File: src/rtl/wb_stage_pipelined.sv
// Write-back stage: selects/format result, drives RF write port, forwarding tap, retire counter.
// Latency: one cycle from input sample to registered outputs.
// Backpressure: stall holds every register; flush kills the incoming instruction even under stall.
module wb_stage_pipelined #(
    parameter int XLEN   = 32,
    parameter int CNT_W  = 64,
    parameter int PC_INC = 4
) (
    input  logic             clk,
    input  logic             rst_n,
    input  logic             in_valid,
    input  logic             stall,
    input  logic             flush,
    input  logic [XLEN-1:0]  alu_result,
    input  logic [XLEN-1:0]  mem_rdata,
    input  logic [XLEN-1:0]  pc,
    input  logic [XLEN-1:0]  csr_rdata,
    input  logic [1:0]       data_select,
    input  logic [2:0]       load_funct3,
    input  logic [2:0]       addr_lsb,
    input  logic [4:0]       rd_addr,
    input  logic             reg_write,
    output logic             rf_we,
    output logic [4:0]       rf_waddr,
    output logic [XLEN-1:0]  rf_wdata,
    output logic             wb_valid,
    output logic             fwd_valid,
    output logic [4:0]       fwd_addr,
    output logic [XLEN-1:0]  fwd_data,
    output logic [CNT_W-1:0] instret
);

    logic [2:0]      byte_off;
    logic [XLEN-1:0] shifted;
    logic [XLEN-1:0] load_data;
    logic [XLEN-1:0] link_data;
    logic [XLEN-1:0] sel_data;
    logic            lsb_unused;

    // Only a 64-bit datapath has eight byte lanes, so bit 2 of the offset is ignored for 32-bit.
    assign lsb_unused = addr_lsb[2];

    // Align the load word so the addressed byte sits in lane 0; misaligned offsets pass through as-is.
    always_comb begin
        byte_off = (XLEN == 64) ? addr_lsb : {1'b0, addr_lsb[1:0]};
        shifted  = mem_rdata >> {byte_off, 3'b000};
    end

    // Sign/zero extension per load type; LW on a 32-bit datapath is just the shifted word.
    always_comb begin
        load_data = shifted;
        case (load_funct3)
            3'b000:  load_data = XLEN'($signed(shifted[7:0]));
            3'b001:  load_data = XLEN'($signed(shifted[15:0]));
            3'b010:  load_data = XLEN'($signed(shifted[31:0]));
            3'b100:  load_data = XLEN'(shifted[7:0]);
            3'b101:  load_data = XLEN'(shifted[15:0]);
            3'b110:  load_data = XLEN'(shifted[31:0]);
            default: load_data = shifted;
        endcase
    end

    // Result source mux; link address wraps modulo 2^XLEN.
    always_comb begin
        link_data = pc + XLEN'(PC_INC);
        case (data_select)
            2'b00:   sel_data = alu_result;
            2'b01:   sel_data = load_data;
            2'b10:   sel_data = link_data;
            default: sel_data = csr_rdata;
        endcase
    end

    // Valid/write-enable: flush wins over stall, stall holds, otherwise accept.
    always_ff @(posedge clk or negedge rst_n) begin
        if (!rst_n) begin
            wb_valid <= 1'b0;
            rf_we    <= 1'b0;
        end else if (flush) begin
            wb_valid <= 1'b0;
            rf_we    <= 1'b0;
        end else if (!stall) begin
            wb_valid <= in_valid;
            rf_we    <= in_valid & reg_write & (rd_addr != 5'd0);
        end
    end

    // Address/data follow the accept path; their value after a flush is irrelevant.
    always_ff @(posedge clk or negedge rst_n) begin
        if (!rst_n) begin
            rf_waddr <= 5'd0;
            rf_wdata <= '0;
        end else if (!stall) begin
            rf_waddr <= rd_addr;
            rf_wdata <= sel_data;
        end
    end

    // An instruction retires when it leaves the stage, regardless of whether it writes rd.
    always_ff @(posedge clk or negedge rst_n) begin
        if (!rst_n) begin
            instret <= '0;
        end else if (wb_valid && !stall) begin
            instret <= instret + CNT_W'(1);
        end
    end

    assign fwd_valid = rf_we;
    assign fwd_addr  = rf_waddr;
    assign fwd_data  = rf_wdata;

endmodule
File: config.mk
export PLATFORM = asap7
export DESIGN_NAME = wb_stage_pipelined
export DESIGN_NICKNAME = d
export VERILOG_FILES = /design/src/rtl/wb_stage_pipelined.sv
export SDC_FILE = /design/constraint.sdc
export NUM_CORES = 1
export LEC_CHECK = 0
export ABC_CLOCK_PERIOD_IN_PS = 480
export BUFFER_PORTS_ARGS = -buffer_cell BUFx2_ASAP7_75t_R
export CORE_ASPECT_RATIO = 2
export CORE_MARGIN = 1
export CORE_UTILIZATION = 40
export CORNER = TC
export DETAILED_ROUTE_END_ITERATION = 6
export PLACE_DENSITY = 0.67
export SYNTH_ARGS = -nofsm -noshare
export SYNTH_HDL_FRONTEND = slang
export SYNTH_SLANG_ARGS = --single-unit
File: constraint.sdc
# times in ps, capacitances in fF
create_clock -name clk -period 480 [get_ports clk]
set_input_delay 96 -clock clk [delete_from_list [all_inputs] [get_ports clk]]
set_output_delay 96 -clock clk [all_outputs]
set_load 10 [all_outputs]
==> metrics, run 1 <==
status finished clean; Clk pin slew, worst setup/hold paths 20 ps; Mapped Cells 789; Post-CTS Setup Inserts 0; Die H 24.8 um; hold-fix buffers at CTS 0; First DRT Iteration DRCs 162; Fin. Hold Viols 0; Setup crit end kind register; CTS tree built; Die W 13.4 um; total grt overflow 0; asr flop ratio synth 100%; Initial Util 40.4%; WL M4 399 um; most frequent cells in the layout BUFx2, INVx1, DFFASRHQNx1, TIEHIx1, AO21x1; sequential power share 32.9%; Clock Latency Late Sink 59 ps; synth top area cells DFFASRHQNx1, INVx1, AO21x1; clock power share 23.6%; first-pass GRT wire length 4.38 mm; pins over their slew limit 0; routed len/inst 2.21 um; gr usage total 10.5%; Worst Tran Pin Value 211 ps; # diodes 0; routed via count 8,705; LEAKAGE 89.3 nW; Psw 0.343 mW; layout cell share with drive strength beyond 1 44.2%; post-synth top area share 37.6%; Root Buffer BUFx8; number of global-route vias before repair 8,262; Internal Pwr Total 0.430 mW; # DRC 0; Max Clock Skew 3.96 ps; CTS Buf Count 9; IR drop worst, VDD 1.82 mV; Req. time, crit path 521 ps; hold path endpoint fwd_valid; f_max 2370 MHz; Ys Warns 1; Synth Area per Inst 0.132 um2; number of H-tree levels 3; CP max FO 9; setup TNS 0 ps; routed vias/inst 6.70; hold path depth 2; unrepaired setup endpoints after global routing no; DR WL M3 1.29 mm; core area 257 um2; Synth cell types 34; max layer used M5; Slew HR 34.2%; Reg2Reg Setup Slack 58 ps; r2r startpoint wb_valid; num rows 84; worst hold path class primary input to register; # port buffers 286; reg2reg end instret[63]; TritonRoute pass-1 iters 4; DRT M2 WL 1.10 mm; CTS Buffer Depth 2; Top FF cell, synth DFFASRHQNx1; Synth Cell Area 104 um2; Post-DP Area 130 um2; Post-DRT Antenna Nets 0; commonest non-fill, non-tap cell in the layout BUFx2; leading area contributor after synthesis DFFASRHQNx1; final period utilization 87.9%; die area 332 um2; nets@finish 1,274; Area growth syn-to-layout 27.4%; final setup vio count 0; Min-Delay Startpoint flush; Yosys reg bits 103; gpl congestion 0.580; Comb power frac 43.4%; pwr dens 5840 nW/um2; Worst EP arrival 463 ps; post-cts sizing count 0; pin count of the biggest net entering global routing 58; CP Launch Type register; sequential area share after synthesis 37.6%; WL final 2.87 mm; sw frac 44.4%; Final Critical Period 422 ps; max_cap viols 0; # IOs 288; HPWL after DPL 2.28 mm; Setup crit start wb_valid; clk sinks 103; Worst R2R Path Depth 6; crit path kind register to register; Finished Cell Area 132 um2
-- worst max-delay path: stages, from the launching register on --
cell and delay (ps):
DFFASRHQNx1 75, OR5x1 65, OR4x2 64, OR3x1 42, OR4x1 66, OR5x1 57
XNOR2x2 31
-- layer usage --
layer | vias to the layer above | GRT usage (%)
M6 | 0 | 0
M1 | 3265 | -
M5 | 0 | 2.62
M4 | 76 | 5.26
M3 | 657 | 19.6
M2 | 4707 | 24.2
M7 | - | 0
-- logic make-up (layout without fill, tap and decap cells) --
group,count (synthesis),count (layout),synth area share [%]
buf+inv,200,441,10.6
compound gates,199,199,22.3
flops,103,103,37.6
xor+xnor,57,57,8.82
other cells,1,103,0.0421
simple gates,229,229,20.7
-- cells in the mapped netlist, drive strengths merged, types with 7 or more instances --
| library cell | number |
|---|---|
| BUF | 71 |
| OR4 | 34 |
| AO21 | 63 |
| OR2 | 18 |
| OAI21 | 12 |
| AND2 | 44 |
| OA211 | 14 |
| AOI21 | 17 |
| XOR2 | 22 |
| AND3 | 16 |
| AND4 | 12 |
| NAND2 | 27 |
| INV | 129 |
| OA22 | 20 |
| OR5 | 8 |
| AO221 | 18 |
| NOR2 | 21 |
| OA21 | 25 |
| XNOR2 | 35 |
| AO222 | 9 |
| OR3 | 35 |
| AO22 | 7 |
| AND5 | 11 |
| DFFASRHQN | 103 |
| AOI22 | 8 |
-- metrics by stage --
step	hold WS [ps]	setup slack, ps	std cells	total power, mW	util [%]
finish	49.0	57.9	1300	0.773	51.4
floorplan	55.2	57.5	891	0.519	-
global route	46.5	47.8	1300	0.797	51.4
CTS	47.8	59.2	1300	0.777	51.4
global placement	57.3	23.9	1284	0.594	50.4
detailed placement	57.8	20.3	1284	0.596	50.4
-- registers in the layout, indices dropped and copies added (netlist names) --
name	count
fwd_data	32
fwd_addr	5
wb_valid	1
fwd_valid	1
instret	64
-- cell type report --
type	count	area, um2
Tap cell	168	4.90
Tie cell	103	4.51
Multi-Input combinational cell	485	53.8
Inverter	129	5.64
Sequential cell	103	39.0
Clock buffer	12	2.06
Timing Repair Buffer	296	21.7
Clock inverter	4	0.627
Fill cell	1407	125
-- how the worst max path moves through the flow --
stage	to	depth (start not counted)
global placement	instret[63]	7
detailed placement	instret[63]	7
finish	instret[63]	6
CTS	instret[63]	6
global route	instret[63]	6
floorplan	instret[56]	8
-- power by group through the flow --
stage	Clock, mW	Combinational (mW)	Sequential, mW
after floorplan	0	0.262	0.257
after global placement	0	0.335	0.259
after detailed placement	0	0.336	0.260
after CTS	0.186	0.337	0.255
after global routing	0.194	0.347	0.256
final	0.183	0.336	0.254
No activity file was read; power rests on OpenSTA's default activity.
==> inputs of run 2 (changes only) <==
--- a/config.mk
+++ b/config.mk
@@ -5,14 +5,16 @@
 export SDC_FILE = /design/constraint.sdc
 export NUM_CORES = 1
 export LEC_CHECK = 0
+export ABC_AREA = 1
 export ABC_CLOCK_PERIOD_IN_PS = 480
 export BUFFER_PORTS_ARGS = -buffer_cell BUFx2_ASAP7_75t_R
 export CORE_ASPECT_RATIO = 2
 export CORE_MARGIN = 1
 export CORE_UTILIZATION = 40
 export CORNER = TC
+export CTS_CLUSTER_DIAMETER = 8
 export DETAILED_ROUTE_END_ITERATION = 6
-export PLACE_DENSITY = 0.67
+export PLACE_DENSITY = 0.65
 export SYNTH_ARGS = -nofsm -noshare
 export SYNTH_HDL_FRONTEND = slang
 export SYNTH_SLANG_ARGS = --single-unit
==> metrics, run 2 <==
status finished clean; pins over their slew limit 0 (unchanged); hold-fix buffers at CTS 0 (unchanged); count leader, synth NOR2x1; First DRT Iteration DRCs 224 (+38%); placed cells 1,596 (+24%); top cells by count, synth NOR2x1, INVx1, NAND2x1; post-cts sizing count 0 (unchanged); routed len/inst 2.12 um (-4.2%); Yosys reg bits 103 (unchanged); Setup crit end kind register; Post-DRT Antenna Nets 0 (unchanged); num rows 94 (+12%); die area 405 um2 (+22%); Area growth syn-to-layout 22.1%; number of H-tree levels 3 (unchanged); final setup vio count 0 (unchanged); sequential area share after synthesis 30.1% (-7.5 points); number of global-route vias before repair 9,707 (+17%); gpl congestion 0.586 (+1.0%); Worst R2R Path Depth 7 (+1); TritonRoute pass-1 iters 4 (unchanged); register with the most flip-flops instret; critical path depth in cells 9 (+3); worst hold path class primary input to async pin; CTS Buf Count 9 (unchanged); commonest non-fill, non-tap cell in the layout BUFx2; CTS Buffer Depth 2 (unchanged); post-synth top area share 30.1% (-7.5 points); WP buf/inv 3 (+3); Final Critical Period 359 ps (-63.3 ps); Clock Latency Late Sink 60 ps (about the same); Die W 14.7 um (+10%); # port buffers 286 (unchanged); Max Clock Skew 4.89 ps (+0.933 ps); Synth Cell Area 130 um2 (+25%); Synth Area per Inst 0.120 um2 (-8.9%); first-pass GRT wire length 5.15 mm (+18%); CP Launch Type primary input; Worst Tran Pin Value 192 ps (-18.3 ps); CTS tree built; Req. time, crit path 519 ps (-2 ps); Final WS setup 121 ps (+63.3 ps); LEAKAGE 111 nW (+25%); routed via count 10,503 (+21%); Slew HR 39.9% (+5.7 points); Worst EP arrival 398 ps (-65 ps); # DRC 0 (unchanged); Finished Cell Area 159 um2 (+20%); Ys Warns 1 (unchanged); crit path kind primary input to register; pin count of the biggest net entering global routing 56 (-3.4%); final period utilization 74.8% (-13 points); Synth cell types 33 (-2.9%); pwr dens 4880 nW/um2 (-17%); Root Buffer BUFx8; # diodes 0 (unchanged); IR drop worst, VDD 1.60 mV (-12%); # IOs 288 (unchanged); setup TNS 0 ps (unchanged); Largest register FFs 64 (unchanged); CP max-delay cell NOR2x2; # fillers 1,765 (+25%); clk sinks 103 (unchanged); most frequent cells in the layout BUFx2, NOR2x1, INVx1; Post-DP Area 156 um2 (+20%); leading area contributor after synthesis DFFASRHQNx1; critical path's largest stage delay 57 ps (-17 ps); WL final 3.41 mm (+19%); unrepaired setup endpoints after global routing no; max_cap viols 0 (unchanged); non-filler cells, final 1,611 (+24%); Top Family by Delay on Critical Path buffers and inverters; f_max 2790 MHz (+18%); Final Total Pwr 0.773 mW (about the same); total grt overflow 0 (unchanged); core area 322 um2 (+25%); crit-path cells BUFx2 -> INVx1 -> BUFx3 -> AOI21x1 -> AOI211x1 -> NOR2x2 -> NAND2x1 -> AOI21x1 -> AOI21x1; Initial Util 40.3% (-0.082 points); Setup WS pre-CTS 62.5 ps (+42.1 ps); Clk pin slew, worst setup/hold paths 20 ps (about the same); Die H 27.5 um (+11%); Mapped Cells 1,082 (+37%); gr usage total 10.1% (-0.39 points); CP max FO 20 (+11); Reg2Reg Setup Slack 134 ps (+76 ps); Crit path top cell by count AOI21x1; HPWL after DPL 2.83 mm (+24%); asr flop ratio synth 100% (unchanged); nets@finish 1,566 (+23%); Fin. Hold Viols 0 (unchanged); layout cell share with drive strength beyond 1 32.0% (-12 points); synth top area cells DFFASRHQNx1, NOR2x1, NAND2x1; Top FF cell, synth DFFASRHQNx1; routed vias/inst 6.52 (-2.6%); Post-CTS Setup Inserts 0 (unchanged)
-- run 2: cell count changes in the layout (fill, tap and decap cells not counted), sizes merged, moves of 29 or more --
cell and delta:
NAND2 +111, INV +29, XNOR2 -34, NAND3 +36
AOI21 +55, OR4 -34, NOR2 +149
-- run 2: routing by layer --
| metal | track usage (%) | routed length (um) |
|---|---|---|
| M2 | 25.2 | 1370 |
| M3 | 18.6 | 1510 |
| M4 | 3.42 | 421 |
| M5 | 2.62 | 104 |
| M6 | 0 | 0 |
| M7 | 0 | 0 |
-- run 2: kinds of logic (layout without fill, tap and decap cells) --
| group | Yosys count | after routing | share of synthesized area, % |
|---|---|---|---|
| DFF | 103 | 103 | 30.1 |
| and+or+nand+nor | 479 | 479 | 35.1 |
| other | 1 | 103 | 0.0337 |
| xor gates and xnor gates | 48 | 48 | 5.93 |
| buffers and inverters | 229 | 468 | 9.59 |
| AOI/OAI and AO/OA | 222 | 222 | 19.3 |
-- run 2: metrics by stage --
step | hold WS (ps) | util [%]
after floorplan | 56.4 | -
after global placement | 58.2 | 48.5
after detailed placement | 59.1 | 48.5
after CTS | 51.8 | 49.2
after global routing | 48.4 | 49.2
final | 45.1 | 49.2
-- run 2: cell type report --
type	instances	area [um2]	area share (%)
tie cells	103	4.51	2.84
clock buffers	10	1.78	1.12
clock inverters	5	0.714	0.451
repair buffers	296	21.8	13.7
inverters	157	6.97	4.40
well taps	188	5.48	3.46
flip-flops and latches	103	39.0	24.6
multi-input cells	749	78.3	49.4
-- run 2: final timing paths --
path	from	endpoint
max in group asynchronous	rst_n	fwd_data[23]
min in group clk	fwd_data[3]	fwd_data[3]
worst min register to register	fwd_data[3]	fwd_data[3]
worst max-delay path	addr_lsb[1]	fwd_data[24]
worst min-delay path	rst_n	fwd_data[0]
worst max register to register	wb_valid	instret[53]
-- run 2: report_power, final --
part           switching, mW  internal [mW]  total [mW]
clock network         0.0948         0.0791       0.174
logic                  0.252          0.109       0.361
registers             0.0207          0.217       0.238
